## src/rtl/fault_io_pkg.sv

```systemverilog
// Shared constants for the fault input conditioner: channel counts,
// idle levels and the debounce counter width.
package fault_io_pkg;

   localparam int   N_MOT     = 5;
   localparam int   N_SENS    = 3;
   localparam int   CNT_W     = 8;
   localparam logic MOT_IDLE  = 1'b0;
   localparam logic SENS_IDLE = 1'b1;

endpackage

```

## src/rtl/debounce_ch.sv

```systemverilog
// One raw input channel: two-flop synchroniser, then a debounce counter.
// The counter filters the synchronised level before it reaches the registered output.
module debounce_ch
   import fault_io_pkg::*;
#(
   parameter int   DEBOUNCE_CYCLES = 4,
   parameter logic IDLE_LVL        = 1'b0
) (
   input  logic CLK,
   input  logic RST,
   input  logic RAW,
   output logic OUT,
   output logic OUT_NXT
);

   localparam logic [CNT_W-1:0] CNT_LAST = CNT_W'(DEBOUNCE_CYCLES - 1);

   logic             s1;
   logic             s2;
   logic [CNT_W-1:0] cnt;
   logic [CNT_W-1:0] cnt_nxt;

   // Any synchronised sample that agrees with the output restarts the run,
   // so only an unbroken run of DEBOUNCE_CYCLES differing samples is accepted.
   always_comb begin
      OUT_NXT = OUT;
      cnt_nxt = cnt + CNT_W'(1);
      if (s2 == OUT) begin
         cnt_nxt = '0;
      end else if (cnt == CNT_LAST) begin
         OUT_NXT = s2;
         cnt_nxt = '0;
      end
   end

   always_ff @(posedge CLK or posedge RST) begin
      if (RST) begin
         s1  <= IDLE_LVL;
         s2  <= IDLE_LVL;
         cnt <= '0;
         OUT <= IDLE_LVL;
      end else begin
         s1  <= RAW;
         s2  <= s1;
         cnt <= cnt_nxt;
         OUT <= OUT_NXT;
      end
   end

endmodule

```

## src/rtl/fault_input_conditioner.sv

```systemverilog
// Synchronises and debounces the motor-error and fail-sensor lines.
// It also derives a registered any-fault flag and a one-cycle fault-entry pulse.
module fault_input_conditioner
   import fault_io_pkg::*;
#(
   parameter int DEBOUNCE_CYCLES = 4
) (
   input  logic              CLK,
   input  logic              RST,
   input  logic [N_MOT-1:0]  MOT_ERR_RAW,
   input  logic [N_SENS-1:0] FAIL_SENSn_RAW,
   output logic [N_MOT-1:0]  MOT_ERR,
   output logic [N_SENS-1:0] FAIL_SENSn,
   output logic              FAULT_EVT,
   output logic              FAULT_ANY
);

   logic [N_MOT-1:0]        mot_nxt;
   logic [N_SENS-1:0]       sens_nxt;
   logic [N_MOT+N_SENS-1:0] fault_cur;
   logic [N_MOT+N_SENS-1:0] fault_nxt;

   for (genvar i = 0; i < N_MOT; i++) begin : g_mot
      debounce_ch #(
         .DEBOUNCE_CYCLES (DEBOUNCE_CYCLES),
         .IDLE_LVL        (MOT_IDLE)
      ) u_ch (
         .CLK     (CLK),
         .RST     (RST),
         .RAW     (MOT_ERR_RAW[i]),
         .OUT     (MOT_ERR[i]),
         .OUT_NXT (mot_nxt[i])
      );
   end

   for (genvar i = 0; i < N_SENS; i++) begin : g_sens
      debounce_ch #(
         .DEBOUNCE_CYCLES (DEBOUNCE_CYCLES),
         .IDLE_LVL        (SENS_IDLE)
      ) u_ch (
         .CLK     (CLK),
         .RST     (RST),
         .RAW     (FAIL_SENSn_RAW[i]),
         .OUT     (FAIL_SENSn[i]),
         .OUT_NXT (sens_nxt[i])
      );
   end

   // Fault flags are built from next-state levels so they land on the same edge as the outputs.
   assign fault_cur = {~FAIL_SENSn, MOT_ERR};
   assign fault_nxt = {~sens_nxt, mot_nxt};

   always_ff @(posedge CLK or posedge RST) begin
      if (RST) begin
         FAULT_EVT <= 1'b0;
         FAULT_ANY <= 1'b0;
      end else begin
         FAULT_EVT <= |(fault_nxt & ~fault_cur);
         FAULT_ANY <= |fault_nxt;
      end
   end

endmodule

```

## config.mk

```make
export PLATFORM = ihp-sg13g2
export DESIGN_NAME = fault_input_conditioner
export DESIGN_NICKNAME = d
export VERILOG_FILES = /design/src/rtl/fault_io_pkg.sv /design/src/rtl/debounce_ch.sv /design/src/rtl/fault_input_conditioner.sv
export SDC_FILE = /design/constraint.sdc
export NUM_CORES = 1
export LEC_CHECK = 0
export BUFFER_PORTS_ARGS = -buffer_cell sg13g2_buf_2
export CAP_MARGIN = 30
export CELL_PAD_IN_SITES_DETAIL_PLACEMENT = 2
export CELL_PAD_IN_SITES_GLOBAL_PLACEMENT = 2
export CORE_AREA = 22 22 132 189
export DETAILED_ROUTE_END_ITERATION = 8
export DIE_AREA = 0 0 154 211
export GPL_TIMING_DRIVEN = 0
export PLACE_DENSITY = 0.71
export SKIP_LAST_GASP = 1
export SYNTH_ARGS = -nofsm -noshare
export SYNTH_HDL_FRONTEND = slang
export SYNTH_SLANG_ARGS = --single-unit
```

## constraint.sdc

```tcl
create_clock -name CLK -period 3.1 [get_ports CLK]
set_input_delay 0 -clock CLK [delete_from_list [all_inputs] [get_ports CLK]]
set_output_delay 0 -clock CLK [all_outputs]
set_load 0.01 [all_outputs]
```

# ---- Word-level counts from Yosys, hierarchy flattened
# Index checks and enable logic that the tools add are counted.
dict set report word_totals {
  ff_bits 90
  inputBits 10
  elab_cells 96
}
dict set report classes {
  n_addsub 8
  n_eq_ne 16
  muxes 32
  bitwise 4
  n_reduce_logical 2
}
# operator n
set ops {}
lappend ops {{$mux W8} 16}
lappend ops {{$add A8 B1 Y8 const B} 8}
lappend ops {{$eq A8 B2 Y1 const B} 8}
lappend ops {{$mux W1} 16}
lappend ops {{$reduce_or A8 Y1} 2}
lappend ops {{$and A8 B8 Y8} 1}
lappend ops {{$eq A1 B1 Y1} 8}
lappend ops {{$not A8 Y8} 1}
lappend ops {{$not A3 Y3} 2}

# ---- Logic depth before layout (Yosys ltp)
# Gate-level depths: netlist of run 1.
dict set report depth {
  depth_word 6
  depth_mapped 5
}

# ---- By module
# A second synthesis of run 1 with hierarchy kept.
dict set report hier_totals {
  cells_unflattened 418
  area_unflattened_um2 7896.1
}
# mod n_inst cells_per_inst area_each_um2 seq_area_each_um2
set modules_own_cells {}
lappend modules_own_cells {{debounce_ch at g_mot[0].u_ch ...} 5 48 945.3 538.9}
lappend modules_own_cells {{debounce_ch at g_sens[0].u_ch ...} 3 53 970.7 538.9}
lappend modules_own_cells {fault_input_conditioner 1 19 257.5 98.0}

# ---- Worst setup path before layout of run 1
# OpenSTA, ideal clock, no wires.
dict set report synth_timing {
  kind {reg-to-reg}
  start {register g_mot[0].u_ch.cnt[4]}
  end {register FAULT_ANY}
  setup_time_ns 0.125
  arrival_ns 0.949
  setup_slack_ns 2.026
  stages_incl_launch_ff 6
  n_path_buf 0
  synth_period_minus_slack_ns 1.074
  path_cell_list {dfrbpq_1 -> or4_1 -> nor4_2 -> mux2_2 -> nor4_1 -> nand2_1}
}
dict set report synth_via {
  elab_chain_len 4
}
# element line
set synth_rtl {}
lappend synth_rtl {{from (decl)} debounce_ch.sv:20} ;# logic [CNT_W-1:0] cnt;
lappend synth_rtl {{from (signal assigned)} debounce_ch.sv:45} ;# cnt <= cnt_nxt;
lappend synth_rtl {{$eq A8 B2 Y1} debounce_ch.sv:30} ;# end else if (cnt == CNT_LAST) begin
lappend synth_rtl {{$mux W1} debounce_ch.sv:30}
lappend synth_rtl {{$mux W1} debounce_ch.sv:28} ;# if (s2 == OUT) begin
lappend synth_rtl {{named net g_mot[0].u_ch.OUT_NXT} debounce_ch.sv:13} ;# output logic OUT_NXT
lappend synth_rtl {{$reduce_or A8 Y1} fault_input_conditioner.sv:59} ;# FAULT_ANY <= |fault_nxt;
lappend synth_rtl {{to (signal assigned)} fault_input_conditioner.sv:59}
lappend synth_rtl {{to (decl)} fault_input_conditioner.sv:15} ;# output logic FAULT_ANY
# The timed path passes the listed nets, and every way through them passes these cells.

# ---- Final worst setup path of run 1
dict set report layout_timing {
  start {register g_mot[3].u_ch.cnt[4]}
  end {register FAULT_ANY}
}
dict set report layout_via {
  elab_chain_len 4
}
# element line
set layout_rtl {}
lappend layout_rtl {{from (decl)} debounce_ch.sv:20}
lappend layout_rtl {{from (signal assigned)} debounce_ch.sv:45}
lappend layout_rtl {{$eq A8 B2 Y1} debounce_ch.sv:30}
lappend layout_rtl {{$mux W1} debounce_ch.sv:30}
lappend layout_rtl {{$mux W1} debounce_ch.sv:28}
lappend layout_rtl {{named net g_mot[3].u_ch.OUT_NXT} debounce_ch.sv:13}
lappend layout_rtl {{$reduce_or A8 Y1} fault_input_conditioner.sv:59}
# The timed path passes the listed nets, and every way through them passes these cells.

==> summary.txt, run 1 <==
Critical path
  • CP Launch Type: flip-flop
  • CP max FO: 5
  • Crit Path Class: flip-flop to flip-flop
  • CP endpoint kind: flip-flop
  • Crit path DAT: around 1.4 ns
  • CP Data Required Time: approximately 3.3 ns

Detailed routing
  • Number of remaining DRC errors: 0
  • Initial DRC count: 90
  • Drt total wl: about 11000 microns
  • Metal3 WL: roughly 4200 microns
  • Metal2 WL: 6380 microns
  • Metal4 WL: just over 90 microns
  • Vias: ~2400
  • Vias/cell: slightly above 6
  • Antenna viol nets, final: 0
  • DR pass1 iterations: 4
  • Avg WL per Cell: roughly 27 microns

Synthesis
  • Yosys top cell by area: dfrbpq_1
  • Mean post-synth cell area: 21.3 sq um
  • Synth top area share: a little over three fifths
  • Post-synthesis cell type count: 18
  • Post-Syn Instances: approximately 330
  • Top cells by count, synth: dfrbpq_1, nor2_1, xnor2_1, xor2_1, nand2_1
  • Leading post-synthesis cells by cell area: dfrbpq_1, xnor2_1, xor2_1
  • Synth Warn #: 1
  • Top FF cell, synth: dfrbpq_1
  • Count leader, synth: dfrbpq_1
  • Net count of the mapped netlist: 339
  • Synthesized area: 0.00701 sq mm
  • Register area share after synthesis: roughly 63%
  • Flops & latches, synth: 90

Clocking
  • Clock Pin Slew Worst Setup and Hold Paths: roughly 0.030 ns
  • CTS tree: done
  • CTS resizes: 0
  • Root Buffer: buf_8
  • Num CTS Buffers: 17
  • Clock sinks: 90
  • H-tree lvl count: 4
  • Skew-Pair Late Insertion Delay: slightly above 0.3 ns
  • Setup Fix Bufs, Post-CTS: 0
  • Hold_buf cts: 8
  • CTS Buffer Depth: 2

Place
  • IO buf count: 19
  • Detail Placement HPWL: 7510 microns
  • Pre-CTS setup slack: roughly 1.9 ns
  • Routability congestion estimate: between 0.5 and 0.6

Power and ir drop
  • Clock power frac: roughly a third
  • Sequential Power Share: 55.2%
  • Internal: 2.80 mW
  • P_sw: around 700 uW
  • Peak VDD IR: 4.44 mV
  • Pleak: between 600 and 700 nW
  • Net Sw Frac: about a fifth
  • Logic pwr share: 12.3%
  • Pwr/cell area: between 400 and 500 mW/mm^2

Floorplanning
  • Row count: 44
  • CORE AREA: between 0.015 and 0.02 sq mm
  • TAP cells: 0
  • Die Y: 211 microns
  • DIE AREA: about 0.032 sq mm
  • Die X: 154 microns
  • Starting utilization of the core area: roughly two fifths
  • Ports: 20

STA
  • Setup_tns: 0 ns
  • Setup Skew: between 0.015 and 0.02 ns
  • Max-fanout violation count: 1
  • Max-slew headroom: between 80% and 90%
  • Final period util: roughly 39%
  • F_max: 830 MHz
  • Fin crit period: roughly 1.2 ns
  • Setup slack after layout: roughly 1.9 ns
  • RSZ-0062 raised after global routing: false
  • Setup violators final: 0
  • Hold Fails Final Rpt: 0
  • Slew @ Worst Pin: ~0.35 ns
  • Slew Limit Fails: 0

Global route
  • Largest net degree at the start of global routing: 17
  • Vias in the first global route: ~2700
  • GR Util Metal2: roughly 13%
  • Global-route wire length before repair: 17500 microns
  • GRT Overall Usage: under 10%
  • Initial antenna violation count: 0
  • GR peak layer: Metal2
  • Metal3 GRT Util: 6.69%
  • Metal4 GRT Util: 0%
  • GRT overflow: 0

Layout
  • Ratio of cells with drive above 1 in the final layout: 15.2%
  • Layout overhead on the synthesized area: 17.0%
  • Nets@finish: 400
  • Fillers: around 1100
  • Number of antenna repair diodes: 0

Min path
  • Class of the worst hold path: primary input to flip-flop

Outcome
  • Failing checks: max-fanout violations
  • Status: finished with violations

Run
  • Max-cap violations: 0
==> sequential cells by signal, indices dropped and copies added, names as in the netlist <==
signal	count
FAULT_ANY	1
FAULT_EVT	1
g_mot.u_ch.OUT	5
g_mot.u_ch.cnt	40
g_mot.u_ch.s1	5
g_mot.u_ch.s2	5
g_sens.u_ch.OUT	3
g_sens.u_ch.cnt	24
g_sens.u_ch.s1	3
g_sens.u_ch.s2	3
==> cell usage in the layout (no fill, tap or decap), drive strengths merged <==
cell type    instances
dfrbpq              90
nor2                64
buf                 59
xnor2               32
xor2                32
inv                 21
nand2               17
nand3               16
nor4                10
nand4                9
or4                  8
nor3                 8
nor2b                8
dlygate4sd3          8
mux2                 8
a22oi                4
==> cell type report <==
cell class	count	area [sq um]	area share (%)
flip-flops and latches	90	4410	53.8
clock inverters	6	32.7	0.398
repair buffers	42	412	5.02
plain buffers	8	58.1	0.708
multi-input cells	216	2460	30.0
inverters	15	81.6	0.996
clock buffers	17	749	9.14
==> through the flow <==
| stage | instances | utilization, % | hold slack (ns) | power [mW] | cell area (sq um) |
|---|---|---|---|---|---|
| finish | 394 | 44.9 | 0.154 | 3.50 | 8200 |
| global route | 394 | 44.9 | 0.101 | 3.65 | 8200 |
| CTS | 394 | 44.9 | 0.141 | 3.54 | 8200 |
| detailed placement | 363 | 39.9 | 0.0917 | 2.38 | 7290 |
| global placement | 348 | 39.3 | 0.0916 | 2.37 | 7180 |
| floorplan | 329 | - | 0.0322 | 2.22 | 7010 |
==> routing by layer <==
| layer | vias to the layer above | share of wire, % |
|---|---|---|
| Metal4 | 0 | 0.86 |
| Metal2 | 1106 | 60 |
| Metal1 | 1293 | - |
| Metal3 | 17 | 39 |
| Metal5 | - | 0 |
==> worst max-delay path, cell delays in order (launching register included) <==
cell and delay, ns:
dfrbpq_1 0.21, or4_1 0.22, nor4_2 0.18, mux2_2 0.25, nor4_2 0.14, nand2_1 0.07
==> power by group through the flow <==
| stage | sequential (mW) | clock, mW | combinational [mW] |
|---|---|---|---|
| CTS | 1.94 | 1.16 | 0.449 |
| detailed placement | 1.95 | 0 | 0.436 |
| finish | 1.93 | 1.14 | 0.432 |
| floorplan | 1.92 | 0 | 0.304 |
| global placement | 1.95 | 0 | 0.423 |
| global route | 1.95 | 1.20 | 0.493 |
==> path summary, 6_finish.rpt <==
kind | from | endpoint | slack (ns) | cells past startpoint
max | g_mot[3].u_ch.cnt[4]$_DFF_PP0_ | FAULT_ANY$_DFF_PP0_ | 1.90 | 5
min | MOT_ERR_RAW[1] | g_mot[1].u_ch.s1$_DFF_PP0_ | 0.15 | 2
max reg2reg | g_mot[3].u_ch.cnt[4]$_DFF_PP0_ | FAULT_ANY$_DFF_PP0_ | 1.90 | 5
min reg2reg | g_sens[1].u_ch.s1$_DFF_PP1_ | g_sens[1].u_ch.s2$_DFF_PP1_ | 0.19 | 0
max in group asynchronous | RST | g_mot[0].u_ch.cnt[4]$_DFF_PP0_ | 2.50 | 5
min in group asynchronous | RST | g_mot[4].u_ch.s2$_DFF_PP0_ | 0.20 | 4
==> kinds of logic (layout without fill, tap and decap cells) <==
group / count (synthesis) / in the layout / share of synthesized area, %
and+or+nand+nor: 140 / 140 / 19.0
DFF: 90 / 90 / 62.9
xor gates and xnor gates: 64 / 64 / 13.3
buffers and inverters: 23 / 88 / 1.99
muxes: 8 / 8 / 2.25
AOI/OAI and AO/OA: 4 / 4 / 0.619
No activity file was read; power rests on OpenSTA's default activity.
==> inputs of run 2 (changes only) <==
CORE_AREA = 22 22 133 191   (was 22 22 132 189)
DIE_AREA = 0 0 155 213   (was 0 0 154 211)
PLACE_DENSITY = 0.73   (was 0.71)
clock period = 1.1 ns   (was 3.1 ns; I/O delays follow)
==> run 2 against run 1 <==
The run ends with max-fanout violations, negative setup slack unresolved. Sequential share of layout area shrank 0.90 points. Global-route usage grew 0.067 points. Utilization grew 0.68 points. Cell count grew 5.3%. Clock power grew to 2.8 times the previous value. First-iteration DRC count shrank 6.7%. Clock skew shrank 0.013 ns. Design area grew 2.4%. Flip-flop and latch count is the same. Non-clock buffer count grew 21. Sequential power grew to 2.8 times the previous value. Critical path type unchanged. Critical endpoint unchanged. Largest power group unchanged.
==> summary.txt, run 2 (same netlist as run 1, synthesis figures left out) <==
Outcome
  • Status: finished with violations
  • Failing checks: max-fanout violations, negative setup slack

Clocking
  • Clock Pin Slew Worst Setup and Hold Paths: around 0.030 ns
  • Num CTS Buffers: 17
  • CTS Buffer Depth: 2
  • CTS tree: done
  • Root Buffer: buf_8
  • Skew-Pair Late Insertion Delay: roughly 0.3 ns
  • H-tree lvl count: 4
  • Clock sinks: 90

Floorplanning
  • Row count: between 40 and 50
  • CORE AREA: roughly 0.018 sq mm
  • Ports: 20
  • TAP cells: 0
  • Die X: approximately 160 microns
  • Starting utilization of the core area: 38.0%
  • DIE AREA: 0.0330 sq mm
  • Die Y: between 200 and 250 microns

STA
  • Final period util: 103%
  • Slew @ Worst Pin: roughly 0.34 ns
  • Slew Limit Fails: 0
  • Setup Skew: 0.00626 ns
  • RSZ-0062 raised after global routing: true
  • Setup violators final: 1
  • Max-slew headroom: 86.6%
  • Max-fanout violation count: 1
  • Setup slack after layout: -0.0382 ns
  • Fin crit period: around 1.1 ns
  • F_max: 879 MHz
  • Hold Fails Final Rpt: 0

Layout
  • Register with the most flip-flops: g_mot.u_ch.cnt
  • Largest register FFs: 40
  • Layout overhead on the synthesized area: 19.9%
  • Ratio of cells with drive above 1 in the final layout: 19.3%
  • Fillers: 1100
  • Nets@finish: 421
  • Cell Count, Final, Fillers Out: 415
  • Commonest non-fill, non-tap cell in the layout: dfrbpq_1
  • Regs by FF count: g_mot.u_ch.cnt (40), g_sens.u_ch.cnt (24)
  • Most frequent cells in the layout: dfrbpq_1, nor2_1, buf_1
  • Number of antenna repair diodes: 0

Critical path
  • Worst Setup SP: g_mot[0].u_ch.cnt[4]$_DFF_PP0_
  • CP Data Required Time: around 1.3 ns
  • CP endpoint kind: flip-flop
  • Worst R2R Path Depth: 5
  • Crit Path Class: flip-flop to flip-flop
  • Crit path DAT: roughly 1.3 ns
  • CP Launch Type: flip-flop
  • Worst R2R Start: g_mot[0].u_ch.cnt[4]$_DFF_PP0_
  • CP max FO: 5

Place
  • Pre-CTS setup slack: -0.128 ns
  • Routability congestion estimate: roughly 0.48
  • Dpl cells: between 300 and 400
  • IO buf count: 19
  • Detail Placement HPWL: 7640 microns

Global route
  • Global-route wire length before repair: between 15000 and 20000 microns
  • GRT Overall Usage: slightly below 5%
  • Vias in the first global route: between 2000 and 3000
  • GRT overflow: 0
  • Initial antenna violation count: 0
  • Largest net degree at the start of global routing: 17

Detailed routing
  • Antenna viol nets, final: 0
  • Initial DRC count: 84
  • DR pass1 iterations: 4
  • Vias/cell: 5.91
  • Drt total wl: 10800 microns
  • Number of remaining DRC errors: 0
  • Vias: 2452
  • Avg WL per Cell: 26.0 microns

Power and ir drop
  • Pwr/cell area: around 1200 mW/mm^2
  • Peak VDD IR: around 15 mV
  • Pleak: 677 nW

Min path
  • Class of the worst hold path: primary input to flip-flop
  • Worst Hold Path Cells: 2
  • HP Start: MOT_ERR_RAW[4]

Run
  • Max-cap violations: 0
[run 2: cell type report]
class	count	area, sq um	area share, %
clock buffers	17	749	8.92
clock inverters	6	32.7	0.389
plain buffers	8	58.1	0.691
flip-flops and latches	90	4440	52.9
repair buffers	63	566	6.74
inverters	15	83.5	0.994
multi-input cells	216	2470	29.4
[run 2: path summary, 6_finish.rpt]
check                                             endpoint  slack (ns)
max                                    FAULT_ANY$_DFF_PP0_       -0.04
min                             g_mot[4].u_ch.s1$_DFF_PP0_        0.16
max reg2reg                            FAULT_ANY$_DFF_PP0_       -0.04
min reg2reg                     g_mot[3].u_ch.s2$_DFF_PP0_        0.19
max in group asynchronous  g_sens[0].u_ch.cnt[3]$_DFF_PP0_        0.49
min in group asynchronous  g_sens[2].u_ch.cnt[7]$_DFF_PP0_        0.23
[run 2: layer usage]
layer   wire, microns  part of all wire (%)  up-vias  track usage, %
Metal2           6400                    59     1111            13.0
Metal1              -                     -     1335               -
Metal3           4360                    40        6            7.29
Metal5              0                     0        -               0
Metal4             16                  0.15        0               0
[run 2: critical path: stages (launching register included)]
cell	delay, ns
dfrbpq_2	0.20
or4_1	0.22
nor4_2	0.13
mux2_2	0.22
nor4_2	0.16
nand2_1	0.08
[run 2: repair_timing]
item | CTS | global route
setup buffers | 17 | 7
resized for setup | 13 | 6
hold buffers | 8 | 0
pin swaps | 14 | 16
endpoints found under the setup margin | 1 | 4
hold endpoints to repair | 8 | 0
[run 2: where the power goes]
| group | total (mW) | internal, mW | switching [mW] |
|---|---|---|---|
| Sequential | 5.44 | 5.13 | 0.314 |
| Clock | 3.19 | 2.19 | 0.999 |
| Combinational | 1.29 | 0.611 | 0.679 |
| Total | 9.92 | 7.93 | 1.99 |
[run 2: metrics by stage]
step / power (mW) / setup TNS [ns] / hold slack, ns / util, % / cell area [sq um]
floorplan: 6.26 / 0 / 0.0322 / - / 7010
global placement: 6.66 / -25.71 / 0.0918 / 38.9 / 7180
detailed placement: 6.73 / -0.128 / 0.0919 / 39.5 / 7290
CTS: 10.0 / -0.0647 / 0.147 / 45.3 / 8360
global route: 10.4 / -0.102 / 0.144 / 45.5 / 8400
finish: 9.92 / -0.0382 / 0.163 / 45.5 / 8400
==> inputs of run 3 (changes only) <==
CORE_AREA = 22 22 132 189   (was 22 22 133 191)
CTS_BUF_LIST = sg13g2_buf_8   (was not set)
DIE_AREA = 0 0 154 211   (was 0 0 155 213)
PLACE_DENSITY = 0.74   (was 0.73)
==> run 3 against run 2 <==
The flow still finishes with violations (max-fanout violations, negative setup slack). Sequential power about the same. Critical path type unchanged. Register-to-register slack got worse by 0.04 ns. Clock-buffer cell count unchanged. Hold slack improved by 0.030 ns. Utilization decreased by 1.9 points.
==> summary.txt, run 3 (same netlist as run 1, synthesis figures left out) <==
Outcome
  • Status: finished with violations
  • Failing checks: max-fanout violations, negative setup slack

Detailed routing
  • Vias/cell: between 5 and 6
  • Metal3 WL: 4310 microns
  • DR pass1 iterations: 4
  • Avg WL per Cell: 26.5 microns
  • Initial DRC count: 53
  • Antenna viol nets, final: 0
  • Metal4 WL: around 160 microns
  • Number of remaining DRC errors: 0
  • Metal2 WL: about 6300 microns
  • Vias: between 2000 and 2500
  • Drt total wl: between 10000 and 15000 microns

Critical path
  • R2R Path End: FAULT_ANY$_DFF_PP0_
  • CP Cell Sequence: or4_1 -> nor4_2 -> mux2_2 -> nor4_2 -> nand2_1
  • Most used cell, CP: nor4_2
  • CP Capture Point: FAULT_ANY$_DFF_PP0_
  • CP Depth: 5
  • WP buf/inv: 0
  • Crit path DAT: approximately 1.3 ns
  • Worst Setup SP: g_mot[3].u_ch.cnt[5]$_DFF_PP0_
  • CP max stage cell: or4_1
  • Crit Path Class: flip-flop to flip-flop
  • Largest delay share family, worst path: simple AND/OR/NAND/NOR gates
  • CP endpoint kind: flip-flop
  • CP Launch Type: flip-flop
  • CP Data Required Time: roughly 1.2 ns
  • CP max FO: 4
  • Worst R2R Start: g_mot[3].u_ch.cnt[5]$_DFF_PP0_
  • Slowest stage delay, CP: 0.23 ns
  • Reg2reg setup slack: -0.08 ns
  • Worst R2R Path Depth: 5

Power and ir drop
  • Net Sw Frac: a little over a fifth
  • Pleak: between 600 and 700 nW
  • Clock power frac: between 20% and 30%
  • Peak VDD IR: about 10 mV
  • Pwr Total: 8.67 mW
  • Pwr/cell area: approximately 1100 mW/mm^2
  • Internal: slightly below 7 mW
  • P_sw: ~1.8 mW
  • Sequential Power Share: between 60 and 70%
  • Logic pwr share: 14.6%

Floorplanning
  • Ports: 20
  • Die X: 154 microns
  • TAP cells: 0
  • DIE AREA: ~0.032 sq mm
  • CORE AREA: around 0.018 sq mm
  • Die Y: around 210 microns
  • Row count: 44
  • Starting utilization of the core area: between 30% and 40%

Run
  • Max-cap violations: 0

Place
  • Pre-CTS setup slack: -0.111 ns
  • IO buf count: 19
  • DP Area: approximately 0.0073 sq mm
  • Dpl cells: about 360
  • Routability congestion estimate: 0.509
  • Detail Placement HPWL: a little under 8000 microns

Global route
  • Largest net degree at the start of global routing: 17
  • Global-route wire length before repair: between 15000 and 20000 microns
  • GRT Overall Usage: approximately 5%
  • Vias in the first global route: roughly 2800
  • GRT overflow: 0
  • Initial antenna violation count: 0

Layout
  • Most frequent cells in the layout: dfrbpq_1, nor2_1, buf_1
  • Ratio of cells with drive above 1 in the final layout: between 15 and 20%
  • Cell Count, Final, Fillers Out: approximately 400
  • Number of antenna repair diodes: 0
  • Regs by FF count: g_mot.u_ch.cnt (40), g_sens.u_ch.cnt (24)
  • Largest register FFs: 40
  • Nets@finish: ~410
  • Commonest non-fill, non-tap cell in the layout: dfrbpq_1
  • Final Cell Area: 0.00798 sq mm
  • Final core utilization: 43.7%
  • Register with the most flip-flops: g_mot.u_ch.cnt
  • Layout overhead on the synthesized area: 13.9%
  • Fillers: about 1100

Clocking
  • CTS Buffer Depth: 2
  • Clock Pin Slew Worst Setup and Hold Paths: about 0.03 ns
  • Clock sinks: 90
  • Root Buffer: buf_8
  • Skew-Pair Late Insertion Delay: between 0.2 and 0.25 ns
  • CTS tree: done
  • Num CTS Buffers: 17
  • H-tree lvl count: 4

STA
  • Max-slew headroom: 86.3%
  • Hold Fails Final Rpt: 0
  • Setup violators final: 1
  • Slew Limit Fails: 0
  • Fin crit period: between 1 and 1.5 ns
  • Setup_tns: -0.0765 ns
  • Slew @ Worst Pin: around 0.34 ns
  • Setup Skew: ~0.0061 ns
  • Max-fanout violation count: 1
  • Setup slack after layout: -0.0765 ns
  • RSZ-0062 raised after global routing: true
  • Final period util: 107%
  • F_max: around 850 MHz
  • Fin Hold WS: 0.193 ns

Min path
  • Class of the worst hold path: flip-flop to flip-flop
## run 3: cell types whose count changed in the layout (fill, tap and decap cells not counted), sizes merged
cell  change
buf       -8
## run 3: worst min-delay path by stage
stage / slack (ns) / endpoint / cells after the start / from
2_1_floorplan: 0.03 / g_mot[0].u_ch.s1$_DFF_PP0_ / 0 / MOT_ERR_RAW[0]
3_3_place_gp: 0.09 / g_mot[4].u_ch.s1$_DFF_PP0_ / 1 / MOT_ERR_RAW[4]
3_5_place_dp: 0.09 / g_mot[0].u_ch.s1$_DFF_PP0_ / 1 / MOT_ERR_RAW[0]
5_1_grt: 0.19 / g_mot[2].u_ch.s2$_DFF_PP0_ / 0 / g_mot[2].u_ch.s1$_DFF_PP0_
6_report: 0.19 / g_mot[3].u_ch.s2$_DFF_PP0_ / 0 / g_mot[3].u_ch.s1$_DFF_PP0_
4_1_cts: 0.19 / g_mot[3].u_ch.s2$_DFF_PP0_ / 0 / g_mot[3].u_ch.s1$_DFF_PP0_
## run 3: repair_timing
| action | 4_1_cts | 5_1_grt |
|---|---|---|
| pin swaps | 12 | 11 |
| gates resized for setup | 11 | 2 |
| cloned | 0 | 0 |
| endpoints found under the hold margin | 8 | 0 |
| setup buffers | 17 | 4 |
| setup endpoints to repair | 1 | 5 |
| hold buffers | 8 | 0 |
## run 3: metal layers
metal / global-route usage [%] / part of all wire [%] / vias to the layer above
Metal2: 13.6 / 59 / 1097
Metal4: 0 / 1.5 / 0
Metal3: 7.19 / 40 / 14
Metal5: 0 / 0 / -
Metal1: - / - / 1321
## run 3: area by class of cell
| cell class | instances | area, sq um | share of cell area, % |
|---|---|---|---|
| Clock inverter | 6 | 32.7 | 0.409 |
| Timing Repair Buffer | 55 | 508 | 6.37 |
| Sequential cell | 90 | 4430 | 55.5 |
| Clock buffer | 17 | 401 | 5.02 |
| Inverter | 15 | 83.5 | 1.05 |
| Buffer | 8 | 58.1 | 0.727 |
| Multi-Input combinational cell | 216 | 2470 | 30.9 |
## run 3: worst register-to-register path, delay by kind of cell, from the launching register on
family           cells  stage delay (ns)
flip-flops           1             0.20
multiplexers         1             0.23
AND/OR/NAND/NOR      4             0.62
## run 3: power by group through the flow
stage               Clock, mW  Combinational (mW)  Sequential, mW
finish                   1.96                1.27            5.44
global route             2.13                1.45            5.50
CTS                      2.02                1.31            5.45
detailed placement          0                1.22            5.49
global placement            0                1.19            5.47
floorplan                   0               0.858            5.40
